`config.mk`:
```
export PLATFORM = ihp-sg13g2
export DESIGN_NAME = multi_spi_sensor_poller
export DESIGN_NICKNAME = d
export VERILOG_FILES = /design/src/rtl/multi_spi_sensor_poller.sv
export SDC_FILE = /design/constraint.sdc
export NUM_CORES = 1
export LEC_CHECK = 0
export BUFFER_PORTS_ARGS = -buffer_cell sg13g2_buf_1
export CAP_MARGIN = 15
export CELL_PAD_IN_SITES_DETAIL_PLACEMENT = 2
export CELL_PAD_IN_SITES_GLOBAL_PLACEMENT = 2
export CORE_AREA = 20 20 194 197
export DETAILED_ROUTE_END_ITERATION = 8
export DIE_AREA = 0 0 214 217
export PLACE_DENSITY_LB_ADDON = 0.2
export SYNTH_ARGS = -nofsm -noshare
export SYNTH_HDL_FRONTEND = slang
export SYNTH_SLANG_ARGS = --single-unit
```
`constraint.sdc`:
```
create_clock -name clk -period 1.7 [get_ports clk]
set_input_delay 0.255 -clock clk [delete_from_list [all_inputs] [get_ports clk]]
set_output_delay 0.255 -clock clk [all_outputs]
set_load 0.01 [all_outputs]
```
`src/rtl/multi_spi_sensor_poller.sv`:
```
// Round-robin read-only SPI poller: shared SCLK, per-channel CS_n/MISO,
// results latched per channel, one-shot or continuous sweeps.
module multi_spi_sensor_poller #(
  parameter int NUM_CH      = 4,
  parameter int DATA_W      = 16,
  parameter int CLK_DIV     = 25,
  parameter int POLL_PERIOD = 11_000_000
) (
  input  logic                     clk,
  input  logic                     reset,
  input  logic                     enable,
  input  logic                     start,
  input  logic                     mode_cont,
  input  logic [NUM_CH-1:0]        miso,
  output logic                     sclk,
  output logic [NUM_CH-1:0]        cs_n,
  output logic [NUM_CH*DATA_W-1:0] data_out,
  output logic [NUM_CH-1:0]        data_valid,
  output logic                     new_data,
  output logic                     frame_done,
  output logic                     busy
);

  localparam int CW  = (CLK_DIV > 1) ? $clog2(CLK_DIV) : 1;
  localparam int BW  = $clog2(DATA_W);
  localparam int CHW = (NUM_CH > 1) ? $clog2(NUM_CH) : 1;
  localparam int WW  = (POLL_PERIOD > 1) ? $clog2(POLL_PERIOD) : 1;

  typedef enum logic [2:0] {
    IDLE, SETUP, SHIFT, HOLD, STORE, WAIT
  } state_t;

  state_t                   state_q;
  logic [CW-1:0]            cnt_q;
  logic [BW-1:0]            bit_q;
  logic [CHW-1:0]           ch_q;
  logic [WW-1:0]            wait_q;
  logic [DATA_W-1:0]        sh_q;
  logic                     sclk_q;
  logic [NUM_CH-1:0]        cs_n_q;
  logic [NUM_CH*DATA_W-1:0] data_q;
  logic [NUM_CH-1:0]        valid_q;
  logic                     new_q;
  logic                     done_q;
  logic                     busy_q;

  logic           cnt_done_d;
  logic           bit_last_d;
  logic           ch_last_d;
  logic           wait_done_d;
  logic [CHW-1:0] ch_d;

  always_comb begin
    cnt_done_d  = (cnt_q == CW'(CLK_DIV - 1));
    bit_last_d  = (bit_q == BW'(DATA_W - 1));
    ch_last_d   = (ch_q == CHW'(NUM_CH - 1));
    wait_done_d = (wait_q == WW'(POLL_PERIOD - 1));
    ch_d        = ch_q + 1'b1;
  end

  always_ff @(posedge clk) begin
    if (reset) begin
      state_q <= IDLE;
      cnt_q   <= '0;
      bit_q   <= '0;
      ch_q    <= '0;
      wait_q  <= '0;
      sh_q    <= '0;
      sclk_q  <= 1'b0;
      cs_n_q  <= '1;
      data_q  <= '0;
      valid_q <= '0;
      new_q   <= 1'b0;
      done_q  <= 1'b0;
      busy_q  <= 1'b0;
    end else if (!enable) begin
      // Abort: partial frame dropped, latched results kept
      state_q <= IDLE;
      sclk_q  <= 1'b0;
      cs_n_q  <= '1;
      new_q   <= 1'b0;
      done_q  <= 1'b0;
      busy_q  <= 1'b0;
    end else begin
      new_q  <= 1'b0;
      done_q <= 1'b0;
      unique case (state_q)
        IDLE: begin
          if (start) begin
            state_q <= SETUP;
            ch_q    <= '0;
            cnt_q   <= '0;
            cs_n_q  <= ~NUM_CH'(1);
            busy_q  <= 1'b1;
          end
        end
        SETUP: begin
          if (cnt_done_d) begin
            state_q <= SHIFT;
            cnt_q   <= '0;
            bit_q   <= '0;
          end else begin
            cnt_q <= cnt_q + 1'b1;
          end
        end
        SHIFT: begin
          if (sclk_q && cnt_q == '0) begin
            sh_q <= {sh_q[DATA_W-2:0], miso[ch_q]};
          end
          if (cnt_done_d) begin
            cnt_q <= '0;
            if (!sclk_q) begin
              sclk_q <= 1'b1;
            end else begin
              sclk_q <= 1'b0;
              if (bit_last_d) begin
                state_q <= HOLD;
              end else begin
                bit_q <= bit_q + 1'b1;
              end
            end
          end else begin
            cnt_q <= cnt_q + 1'b1;
          end
        end
        HOLD: begin
          if (cnt_done_d) begin
            state_q <= STORE;
            cnt_q   <= '0;
            cs_n_q  <= '1;
            data_q[ch_q*DATA_W +: DATA_W] <= sh_q;
            valid_q[ch_q] <= 1'b1;
            new_q   <= 1'b1;
            done_q  <= ch_last_d;
          end else begin
            cnt_q <= cnt_q + 1'b1;
          end
        end
        STORE: begin
          if (!ch_last_d) begin
            state_q <= SETUP;
            ch_q    <= ch_d;
            cs_n_q  <= ~(NUM_CH'(1) << ch_d);
          end else if (mode_cont) begin
            state_q <= WAIT;
            wait_q  <= '0;
          end else begin
            state_q <= IDLE;
            busy_q  <= 1'b0;
          end
        end
        WAIT: begin
          if (!mode_cont) begin
            state_q <= IDLE;
            busy_q  <= 1'b0;
          end else if (wait_done_d) begin
            state_q <= SETUP;
            ch_q    <= '0;
            cnt_q   <= '0;
            cs_n_q  <= ~NUM_CH'(1);
          end else begin
            wait_q <= wait_q + 1'b1;
          end
        end
        default: begin
          state_q <= IDLE;
          busy_q  <= 1'b0;
        end
      endcase
    end
  end

  assign sclk       = sclk_q;
  assign cs_n       = cs_n_q;
  assign data_out   = data_q;
  assign data_valid = valid_q;
  assign new_data   = new_q;
  assign frame_done = done_q;
  assign busy       = busy_q;

endmodule

```
# Word-level counts from Yosys, hierarchy flattened
# Index checks and enable logic that the tools add are counted.
[word_totals] word_cells=123 inputBits=9 regBits=130 output_inout_bits=76
[op_classes] shifts=3 addsub=5 mux=48 eq_ne=23 n_bitwise=6 order_cmp=2 reduce_logical=23
[op_table] cell="$mux 24" count=4
[op_table] cell="$bwmux 64" count=1
[op_table] cell="$shift 16x34->64 const A" count=1
[op_table] cell="$shiftx 16x34->64" count=1
[op_table] cell="$pmux 24 s2" count=1
[op_table] cell="$mux 4" count=9
[op_table] cell="$neg 6->34" count=1
[op_table] cell="$mux 3" count=10
[op_table] cell="$ne 2x2->1 const B" count=13
[op_table] cell="$add 24x1->24 const B" count=1
[op_table] cell="$eq 24x24->1 const B" count=1
[op_table] cell="$reduce_and 6->1" count=4
[op_table] cell="$mux 5" count=4
[op_table] cell="$pmux 3 s6" count=1
[op_table] cell="$pmux 4 s4" count=1
[op_table] cell="$pmux 5 s3" count=1
[op_table] cell="$reduce_and 3->1" count=3
[op_table] cell="$mux 2" count=4
[op_table] cell="$pmux 4 s2" count=1
[op_table] cell="$mux 1" count=7
[op_table] cell="$reduce_and 7->1" count=1
[op_table] cell="$eq 3x2->1 const B" count=2
[op_table] cell="$eq 3x3->1 const B" count=2
[op_table] cell="$pmux 2 s3" count=1
[op_table] cell="28 further kinds" count=35

# Logic depth before layout (Yosys ltp)
# Gate-level depths: netlist of the first run.
[depth] depth_word=5 depth_mapped=10 depth_no_buf=6

# Worst setup path before layout of the first run
# Ideal clock, no wire load.
[synth_timing] path_kind="register to register" startpoint="register cnt_q[3]" endpoint="register data_q[10] (netlist: data_out[10])" stages_incl_launch_ff=10 path_buffers=3 required_ns=1.572 period_less_slack_ns=1.292 setup_ns=0.128 arrival_time_ns=1.164 setup_slack_ns=0.408 cell_sequence="dfrbpq_1 buf_8 nand3b_1 nor2_2 nand4_1 buf_4 nor3_2 buf_8 nand2_2 a21oi_2"
[synth_via] elab_chain_cells=2
[synth_lines] element="from (decl)" line_no="34" text="logic [CW-1:0] cnt_q;"
[synth_lines] element="from (signal assigned)" line_no="103" text="cnt_q <= cnt_q + 1'b1;"
[synth_lines] element="from (signal assigned)" line_no="123" text="cnt_q <= cnt_q + 1'b1;"
[synth_lines] element="from (signal assigned)" line_no="136" text="cnt_q <= cnt_q + 1'b1;"
[synth_lines] element="$eq 5x5->1" line_no="54" text="cnt_done_d = (cnt_q == CW'(CLK_DIV - 1));"
[synth_lines] element="$reduce_and 3->1 (no line)"
[synth_lines] element="to (signal, indexed assignment)" line_no="131" text="data_q[ch_q*DATA_W +: DATA_W] <= sh_q;"
[synth_lines] element="to (decl)" line_no="41" text="logic [NUM_CH*DATA_W-1:0] data_q;"
# Every way passes these cells.
# A chain may end at the register's enable or synchronous reset.

# Final worst setup path of the first run
[layout_timing] startpoint="register wait_q[0]" endpoint="register wait_q[17]"
[layout_via] elab_chain_cells=4 elab_cells_between_ends=7 cone_classes="1 x add/sub; 2 x eq/ne; 3 x mux; 1 x reduce/logical"
[layout_lines] element="from (decl)" line_no="37" text="logic [WW-1:0] wait_q;"
[layout_lines] element="from (signal assigned)" line_no="162" text="wait_q <= wait_q + 1'b1;"
[layout_lines] element="$add 24x1->24" line_no="162"
[layout_lines] element="$mux 24" line_no="156" text="end else if (wait_done_d) begin"
[layout_lines] element="$mux 24" line_no="153" text="if (!mode_cont) begin"
[layout_lines] element="$pmux 24 s2" line_no="87" text="unique case (state_q)"
# Parallel ways exist; a longest one is shown, timed or not. The select of a mux whose other input is x is not followed.

==> results of run 1 <==
## placed cells by master, fill, tap and decap left out, types with 6 or more instances in the layout
| cell type | n |
|---|---|
| o21ai_1 | 26 |
| buf_1 | 142 |
| buf_8 | 39 |
| buf_2 | 6 |
| nand2_1 | 176 |
| a21oi_1 | 100 |
| tiehi | 130 |
| nand2b_1 | 9 |
| nor3_1 | 10 |
| nand2_2 | 10 |
| and2_1 | 17 |
| dfrbpq_1 | 130 |
| a21oi_2 | 12 |
| buf_16 | 16 |
| xor2_1 | 9 |
| nand3_1 | 16 |
| inv_1 | 23 |
| nor2_1 | 34 |
| nor2b_1 | 6 |
| nand4_1 | 20 |
## final timing paths
path / startpoint / endpoint / slack (ns) / cells past startpoint
max reg2reg: wait_q[0] / wait_q[17] / 0.11 / 8
max: wait_q[0] / wait_q[17] / 0.11 / 8
min: start / state_q[0] / 0.23 / 3
min reg2reg: data_out[18] / data_out[18] / 0.29 / 2
## per-layer routing
metal	global-route usage, %	share of wire [%]	vias up
Metal4	0.113	0.69	0
Metal1	-	-	2938
Metal3	12.0	41	27
Metal5	0	0	-
Metal2	21.8	59	2599
## cell families (layout without fill, tap and decap cells)
group                     count (synthesis)  count (layout)  share of synthesized area (%)
and+or+nand+nor                         342             342                           25.3
AOI/OAI and AO/OA                       150             150                           12.6
DFF                                     130             130                           54.7
buffers and inverters                    70             227                           5.14
xor gates and xnor gates                 11              11                           1.37
muxes                                     4               4                          0.794
other                                     1             130                         0.0623
## worst reg2reg max path, stage by stage, from the launching register on
cell      delay, ns
dfrbpq_1       0.23
and3_1         0.23
nand4_1        0.14
buf_2          0.11
or4_1          0.23
a21oi_2        0.10
buf_1          0.21
a21oi_1        0.09
o21ai_1        0.11
## cell type report
class	instances	area (um2)	share of cell area, %
Sequential cell	130	6370	42.8
Timing Repair Buffer	155	1240	8.35
Tie cell	130	943	6.35
Clock inverter	2	10.9	0.0732
Inverter	21	114	0.769
Clock buffer	49	1500	10.1
Multi-Input combinational cell	507	4680	31.5
## state kept, by name, summed over array words and instances, names as in the netlist
signal	cells
bit_q	4
wait_q	24
new_data	1
state_q	3
busy	1
sclk	1
data_valid	4
cs_n	4
ch_q	2
sh_q	16
cnt_q	5
data_out	64
frame_done	1
## power by group
group          internal [mW]  switching (mW)
registers               4.14         0.00316
logic                 0.0260           0.102
clock network           2.79            1.13
total                   6.95            1.23
## timing repair
item	4_1_cts	5_1_grt
resized for setup	0	5
setup buffers	0	8
setup endpoints to repair	0	42
hold buffers	0	0
## stage by stage
step	TNS, ns	area (um2)	std cells	hold WS [ns]	setup WS [ns]
2_1_floorplan	0	12600	837	0.281	0.408
3_3_place_gp	0	13200	935	0.281	0.100
3_5_place_dp	0	13200	935	0.285	0.0309
4_1_cts	0	14700	986	0.213	0.0496
5_1_grt	-0.00472	14900	994	0.234	-0.00433
6_report	0	14900	994	0.233	0.115
==> impl_metrics.py, run 1 <==
metrics = {
    "run_status": {
        "status": "finished with violations",
        "violations": "fanout limit",
    },
    "detailed_routing": {
        "postRouteAntennaNets": 0,
        "viasPerCell": 5.60,
        "dr_wl_metal3_um": 11500,
        "via_count": 5564,
        "drt_pass1_iterations": 4,
        "drt_iter0_drc": 262,
        "wl_metal2_um": 16600,
        "drc": 0,
        "wl_metal4_um": 194,
        "wirelength_um": 28300,
        "drt-wirelength-per-cell_um": 28.4,
    },
    "floorplanning": {
        "io_pins": 85,
        "die_x_um": 214,
        "initial_utilization_pct": 38.6,
        "core_mm2": 0.0302,
        "die_h_um": 217,
        "rows": 46,
        "die_area_mm2": 0.0464,
        "tap_cells": 0,
    },
    "worst_setup_path": {
        "critical-path-top-delay-family": "simple AND/OR/NAND/NOR gates",
        "crit_buf_inv": 2,
        "start_kind": "register",
        "required_ns": 1.93,
        "path_cells": "and3_1 > nand4_1 > buf_2 > or4_1 > a21oi_2 > buf_1 > a21oi_1 > o21ai_1",
        "cp_data_arrival_time_ns": 1.81,
        "critPathMaxStageDelay_ns": 0.23,
        "setup.worst_path.end_class": "register",
        "slowest_stage": "dfrbpq_1",
        "crit_type": "register to register",
        "path_max_fanout": 8,
    },
    "clock_network": {
        "clockRootBuffer": "buf_8",
        "cts_buffer_depth": 3,
        "clkLatencyLatePin_ns": 0.36,
        "cts_tree": "done",
        "numCtsBuffers": 49,
        "clock_sinks": 130,
        "clkTransAtPathRegs_ns": 0.02,
        "cts_max_level": 5,
    },
    "sta": {
        "setup_viol": 0,
        "period_share_pct": 93.3,
        "drv_fanout": 1,
        "skew_ns": 0.00439,
        "slew_headroom_pct": 84.7,
        "fmax_ghz": 0.631,
        "finalMaxSlewViolations": 0,
        "worst_slew_pin_slew_ns": 0.383,
        "hold_violations": 0,
        "fin_crit_ns": 1.59,
    },
    "logic_synthesis": {
        "synth_top_cell_area_share_pct": 54.7,
        "yosysTopAreaCell": "dfrbpq_1",
        "synth_common_cells": "176 x nand2_1, 130 x dfrbpq_1, 100 x a21oi_1, 34 x nor2_1, 26 x o21ai_1",
        "synth_cells": 708,
        "syn_area_mm2": 0.0116,
        "synth_seq_cells": 130,
        "synth_area_per_cell_um2": 16.5,
        "yosysMostFrequentCell": "nand2_1",
        "synthFlopType": "dfrbpq_1",
        "ys_seq_area_share_pct": 54.7,
        "synthTopCellsByArea": "dfrbpq_1 55%, nand2_1 11%, a21oi_1 7.8%, nor2_1 2.1%, o21ai_1 2.0%",
        "yosys_warnings": 1,
        "synthDistinctLibCells": 40,
    },
    "layout": {
        "final_net_count": 1003,
        "num_antenna_cells": 0,
        "fill_cells": 1962,
        "area_growth_pct": 27.6,
        "final_util_pct": 49.2,
        "drive_above_1_share_pct": 10.1,
    },
    "placed_design": {
        "post-dp-hpwl_um": 21300,
        "port_buffers": 84,
        "gp_congestion": 0.477,
    },
    "power_and_ir_drop": {
        "ir_worst_vdd_uv": 9400,
        "power_mw": 8.18,
        "powerDensity_mw_per_mm2": 550,
        "leakage_nw": 1010,
    },
    "grt": {
        "grt_usage_pct": 8.23,
        "grt-ovfl-total": 0,
        "antenna_found_initial": 0,
        "grt_start_max_net_pins": 17,
        "grt_pass1_wl_um": 44400,
        "first_global_vias": 6110,
    },
    "flow_run": {
        "drv_cap": 0,
    },
    "worst_hold_path": {
        "hold_path_class": "input port to register",
    },
}
No activity file was read; power rests on OpenSTA's default activity.
==> inputs of run 2 (changes only) <==
--- a/config.mk
+++ b/config.mk
@@ -10,6 +10,7 @@
 export CELL_PAD_IN_SITES_DETAIL_PLACEMENT = 2
 export CELL_PAD_IN_SITES_GLOBAL_PLACEMENT = 2
 export CORE_AREA = 20 20 194 197
+export CTS_BUF_LIST = sg13g2_buf_8
 export DETAILED_ROUTE_END_ITERATION = 8
 export DIE_AREA = 0 0 214 217
 export PLACE_DENSITY_LB_ADDON = 0.2
==> impl_metrics.py, run 2 (same netlist as run 1, synthesis figures left out) <==
metrics = {
    "clock_network": {
        "hold_buffers": 0,
        "clock_sinks": 130,
        "clkLatencyLatePin_ns": 0.30,
        "clkTransAtPathRegs_ns": 0.02,
        "cts_buffer_depth": 3,
        "clockRootBuffer": "buf_8",
        "cts_tree": "done",
        "numCtsBuffers": 49,
        "cts_max_level": 5,
    },
    "worst_setup_path": {
        "critPathMaxStageDelay_ns": 0.23,
        "required_ns": 1.87,
        "path_max_fanout": 7,
        "start_kind": "register",
        "critPathLaunch": "wait_q[0]",
        "cp_data_arrival_time_ns": 1.72,
        "slowest_stage": "and3_1",
        "crit_buf_inv": 1,
        "crit_type": "register to register",
        "setup.worst_path.end_class": "register",
        "path_cells": "and3_1 > and4_1 > nand4_1 > buf_1 > a221oi_1 > nand2b_1 > a21oi_1",
        "r2r_start": "wait_q[0]",
        "critical-path-top-delay-family": "simple AND/OR/NAND/NOR gates",
    },
    "floorplanning": {
        "tap_cells": 0,
        "die_h_um": 217,
        "initial_utilization_pct": 38.6,
        "die_area_mm2": 0.0464,
        "rows": 46,
        "core_mm2": 0.0302,
        "io_pins": 85,
        "die_x_um": 214,
    },
    "detailed_routing": {
        "wirelength_um": 27900,
        "wl_metal2_um": 15900,
        "wl_metal4_um": 386,
        "dr_wl_metal3_um": 11600,
        "viasPerCell": 5.64,
        "via_count": 5598,
        "drt-wirelength-per-cell_um": 28.1,
        "postRouteAntennaNets": 0,
        "drt_iter0_drc": 223,
        "drc": 0,
        "drt_pass1_iterations": 4,
        "top_layer": "Metal4",
    },
    "grt": {
        "grt_usage_pct": 8.12,
        "first_global_vias": 6098,
        "grt_pass1_wl_um": 43800,
        "grt-ovfl-total": 0,
        "grt_start_max_net_pins": 17,
        "antenna_found_initial": 0,
    },
    "sta": {
        "hold_violations": 0,
        "drv_fanout": 1,
        "fin_crit_ns": 1.55,
        "finalMaxSlewViolations": 0,
        "fmax_ghz": 0.647,
        "rsz0062_at_grt": "false",
        "setup_viol": 0,
        "worst_slew_pin_slew_ns": 0.361,
        "skew_ns": 0.00636,
        "period_share_pct": 90.9,
        "tns_ns": 0,
        "slew_headroom_pct": 85.6,
    },
    "layout": {
        "num_antenna_cells": 0,
        "final_net_count": 1001,
        "final_cell_mix": "176 x nand2_1, 143 x buf_1, 130 x dfrbpq_1, 130 x tiehi, 100 x a21oi_1",
        "fin_cells": 992,
        "mostFrequentLayoutCell": "nand2_1",
        "largest_reg_flops": 64,
        "final_util_pct": 47.9,
        "area_growth_pct": 24.3,
        "final_area_mm2": 0.0145,
        "drive_above_1_share_pct": 9.68,
        "fill_cells": 2002,
    },
    "placed_design": {
        "place_inst": 935,
        "post-dp-hpwl_um": 21300,
        "gp_congestion": 0.477,
        "port_buffers": 84,
        "placed_area_mm2": 0.0132,
    },
    "worst_hold_path": {
        "min_from": "start",
        "hold_path_class": "input port to register",
    },
    "run_status": {
        "status": "finished with violations",
        "violations": "fanout limit",
    },
    "power_and_ir_drop": {
        "powerDensity_mw_per_mm2": 510,
        "ir_worst_vdd_uv": 14200,
        "power_mw": 7.39,
        "leakage_nw": 1020,
    },
    "flow_run": {
        "drv_cap": 0,
    },
}
[run 2: path summary, 6_finish.rpt]
kind                       end  slack [ns]  cells past startpoint
setup / recovery      cnt_q[2]        0.15                      7
hold / removal      state_q[0]        0.29                      3
setup reg to reg      cnt_q[2]        0.15                      7
hold reg to reg   data_out[18]        0.29                      2
[run 2: final cells by class]
| cell class | count | area (um2) | share of cell area (%) |
|---|---|---|---|
| tie | 130 | 943 | 6.51 |
| inverter | 21 | 114 | 0.789 |
| multi-input combinational | 507 | 4680 | 32.3 |
| sequential | 130 | 6370 | 44.0 |
| clock inverter | 2 | 10.9 | 0.0752 |
| timing repair buffer | 153 | 1210 | 8.33 |
| clock buffer | 49 | 1160 | 7.98 |
[run 2: routing by layer]
metal	GRT usage (%)	vias to the layer above
Metal5	0	-
Metal4	0.132	0
Metal3	12.0	45
Metal2	21.3	2621
Metal1	-	2932
[run 2: worst min-delay path: cells and delay by family]
family / cells / cell delay, ns
AO/OA/AOI/OAI: 2 / 0.21
buffers and inverters: 1 / 0.09
[run 2: report_power, final]
group | total, mW | internal, mW | switching (mW)
Sequential | 4.14 | 4.14 | 0.00325
Clock | 3.12 | 2.11 | 1.01
Combinational | 0.128 | 0.0263 | 0.102
Total | 7.39 | 6.27 | 1.12
[run 2: repair_timing]
action	in CTS	in global routing
gates resized for setup	0	3
setup endpoints to repair	0	13
setup buffers	0	6
[run 2: through the flow]
step	setup slack, ns	hold slack (ns)
6_report	0.154	0.286
5_1_grt	0.00722	0.298
4_1_cts	0.0713	0.278
3_5_place_dp	0.0309	0.285
3_3_place_gp	0.100	0.281
2_1_floorplan	0.408	0.281
==> inputs of run 3 (changes only) <==
--- a/config.mk
+++ b/config.mk
@@ -5,14 +5,15 @@
 export SDC_FILE = /design/constraint.sdc
 export NUM_CORES = 1
 export LEC_CHECK = 0
+export ABC_AREA = 1
 export BUFFER_PORTS_ARGS = -buffer_cell sg13g2_buf_1
 export CAP_MARGIN = 15
 export CELL_PAD_IN_SITES_DETAIL_PLACEMENT = 2
 export CELL_PAD_IN_SITES_GLOBAL_PLACEMENT = 2
-export CORE_AREA = 20 20 194 197
+export CORE_AREA = 20 20 190 193
 export CTS_BUF_LIST = sg13g2_buf_8
 export DETAILED_ROUTE_END_ITERATION = 8
-export DIE_AREA = 0 0 214 217
+export DIE_AREA = 0 0 210 213
 export PLACE_DENSITY_LB_ADDON = 0.2
 export SYNTH_ARGS = -nofsm -noshare
 export SYNTH_HDL_FRONTEND = slang
==> impl_metrics.py, run 3 <==
metrics = {
    "floorplanning": {
        "rows": 45,
        "die_x_um": 210,
        "initial_utilization_pct": 38.4,
        "die_area_mm2": 0.0447,
        "tap_cells": 0,
        "core_mm2": 0.0288,
        "io_pins": 85,
        "die_h_um": 213,
    },
    "logic_synthesis": {
        "synth_top_cell_area_share_pct": 57.5,
        "synth_seq_cells": 130,
        "ys_seq_area_share_pct": 57.5,
        "synth_cells": 707,
        "synthMuxAreaShare_pct": 0,
        "yosysTopAreaCell": "dfrbpq_1",
        "synthFlopType": "dfrbpq_1",
        "synth-compound-area-share_pct": 18.9,
        "synth_common_cells": "130 x dfrbpq_1, 126 x inv_1, 117 x a21oi_1, 100 x o21ai_1, 52 x nand2_1",
        "yosysMostFrequentCell": "dfrbpq_1",
        "synthDistinctLibCells": 29,
        "synth-xor-area-share_pct": 0.131,
        "synthTopCellsByArea": "dfrbpq_1 57%, a21oi_1 9.6%, o21ai_1 8.2%, inv_1 6.2%, nand2_1 3.4%",
        "yosys_warnings": 1,
        "synth_comb_area_leader": "compound AO/OA/AOI/OAI gates",
        "syn_area_mm2": 0.0111,
        "synth_area_per_cell_um2": 15.7,
        "synthSimpleGateAreaFrac_pct": 14.0,
    },
    "power_and_ir_drop": {
        "p_comb_share_pct": 3.0,
        "ir_worst_vdd_uv": 9550,
        "power_mw": 7.53,
        "powerDensity_mw_per_mm2": 537,
        "power.net_switching_mw": 1.20,
        "power_frac_clock_pct": 41.5,
        "swShare_pct": 15.9,
        "p_int_mw": 6.33,
        "pwr-share-seq_pct": 55.5,
        "leakage_nw": 964,
    },
    "clock_network": {
        "cts_max_level": 5,
        "clockRootBuffer": "buf_8",
        "clkTransAtPathRegs_ns": 0.03,
        "hold_buffers": 0,
        "clkLatencyLatePin_ns": 0.30,
        "cts_tree": "done",
        "cts_buffer_depth": 3,
        "numCtsBuffers": 49,
        "clock_sinks": 130,
    },
    "worst_hold_path": {
        "min_path_cells": 4,
        "hold_path_class": "input port to register",
        "min_from": "miso[3]",
        "holdPathEnd": "sh_q[0]",
    },
    "layout": {
        "final_net_count": 1006,
        "area_growth_pct": 26.5,
        "fin_cells": 997,
        "largest_reg_flops": 64,
        "mostFrequentLayoutCell": "buf_1",
        "num_antenna_cells": 0,
        "final_cell_mix": "138 x buf_1, 130 x tiehi, 127 x inv_1",
        "final_util_pct": 48.6,
        "drive_above_1_share_pct": 9.43,
        "fill_cells": 1909,
    },
    "sta": {
        "worst_slew_pin_slew_ns": 0.285,
        "period_share_pct": 94.8,
        "hold_violations": 0,
        "slew_headroom_pct": 88.6,
        "finalMaxSlewViolations": 0,
        "rsz0062_at_grt": "true",
        "fin_crit_ns": 1.61,
        "setup_viol": 0,
        "fmax_ghz": 0.621,
        "drv_fanout": 1,
        "skew_ns": 0.00648,
    },
    "run_status": {
        "violations": "fanout limit",
        "status": "finished with violations",
    },
    "grt": {
        "antenna_found_initial": 0,
        "grt_start_max_net_pins": 17,
        "grt_usage_pct": 7.89,
        "grt-ovfl-total": 0,
        "first_global_vias": 5830,
        "grt_pass1_wl_um": 40700,
    },
    "flow_run": {
        "drv_cap": 0,
    },
    "placed_design": {
        "port_buffers": 84,
        "gp_congestion": 0.547,
        "post-dp-hpwl_um": 20300,
        "place_inst": 933,
    },
    "worst_setup_path": {
        "setup.worst_path.end_class": "register",
        "cp_data_arrival_time_ns": 1.78,
        "start_kind": "register",
        "r2r_start": "wait_q[12]",
        "worstRegToRegCells": 10,
        "required_ns": 1.87,
        "path_max_fanout": 7,
        "r2r_slack_ns": 0.09,
        "reg2reg_to": "cnt_q[4]",
        "crit_type": "register to register",
    },
    "detailed_routing": {
        "via_count": 5425,
        "drc": 0,
        "drt-wirelength-per-cell_um": 26.4,
        "wl_metal2_um": 15400,
        "postRouteAntennaNets": 0,
        "drt_pass1_iterations": 4,
        "dr_wl_metal3_um": 10600,
        "wl_metal4_um": 325,
        "viasPerCell": 5.44,
        "drt_iter0_drc": 192,
        "wirelength_um": 26400,
    },
}
[run 3: changes by cell type in the layout (fill, tap and decap cells not counted), sizes merged, moves of 6 or more]
cell / delta
nor4: -6
nor2: +7
o21ai: +74
inv: +110
nand4: -13
nor3: +20
xor2: -9
and2: -11
nand2: -130
or2: -6
[run 3: power groups by stage]
stage | Sequential [mW] | Combinational [mW] | Clock (mW)
after floorplan | 4.20 | 0.150 | 0
after global routing | 4.18 | 0.261 | 3.32
final | 4.18 | 0.228 | 3.12
after detailed placement | 4.21 | 0.219 | 0
after global placement | 4.20 | 0.213 | 0
after CTS | 4.17 | 0.221 | 3.17
[run 3: stage by stage]
stage | area (um2) | hold WS [ns] | setup TNS (ns) | setup slack [ns]
final | 14000 | 0.263 | 0 | 0.0889
after global routing | 14000 | 0.269 | -0.365 | -0.0628
after CTS | 13900 | 0.256 | 0 | 0.0254
after detailed placement | 12700 | 0.280 | 0 | 0.0483
after global placement | 12700 | 0.274 | 0 | 0.0952
after floorplan | 12000 | 0.265 | 0 | 0.369
[run 3: kinds of logic after synthesis]
kind of cell | after synthesis
xor+xnor | 1
other cells | 1
flops | 130
compound gates | 227
buf+inv | 170
simple gates | 178
[run 3: worst max-delay path by stage]
stage	startpoint	endpoint	slack (ns)	cells after the start
2_1_floorplan	wait_q[0]	wait_q[17]	0.37	13
3_3_place_gp	wait_q[0]	wait_q[23]	0.1	8
3_5_place_dp	wait_q[0]	wait_q[23]	0.05	8
4_1_cts	wait_q[0]	wait_q[23]	0.03	8
5_1_grt	wait_q[2]	wait_q[23]	-0.06	9
6_report	wait_q[12]	cnt_q[4]	0.09	10
[run 3: what timing repair did]
item	4_1_cts	5_1_grt
endpoints found under the setup margin	0	32
setup buffers	0	13
resized for setup	0	13
[run 3: area by class of cell]
type                       count  area (um2)  share of cell area (%)
clock buffer                  49        1160                    8.25
timing repair buffer         149        1120                    7.98
inverter                     131         728                    5.19
sequential                   130        6380                    45.5
multi-input combinational    406        3680                    26.3
clock inverter                 2        10.9                  0.0777
tie                          130         943                    6.73
[run 3: critical path: stages (launching register included)]
cell,delay (ns)
dfrbpq_1,0.20
nand2_1,0.11
inv_1,0.10
nand4_1,0.14
nor2b_1,0.13
nand3_1,0.21
o21ai_1,0.14
nand2_1,0.16
inv_2,0.12
nand3_1,0.09
a21oi_1,0.09
[run 3: routing by layer]
| metal | track usage [%] | share of wire, % |
|---|---|---|
| Metal5 | 0 | 0 |
| Metal4 | 0 | 1.2 |
| Metal3 | 11.3 | 40 |
| Metal2 | 21.5 | 59 |
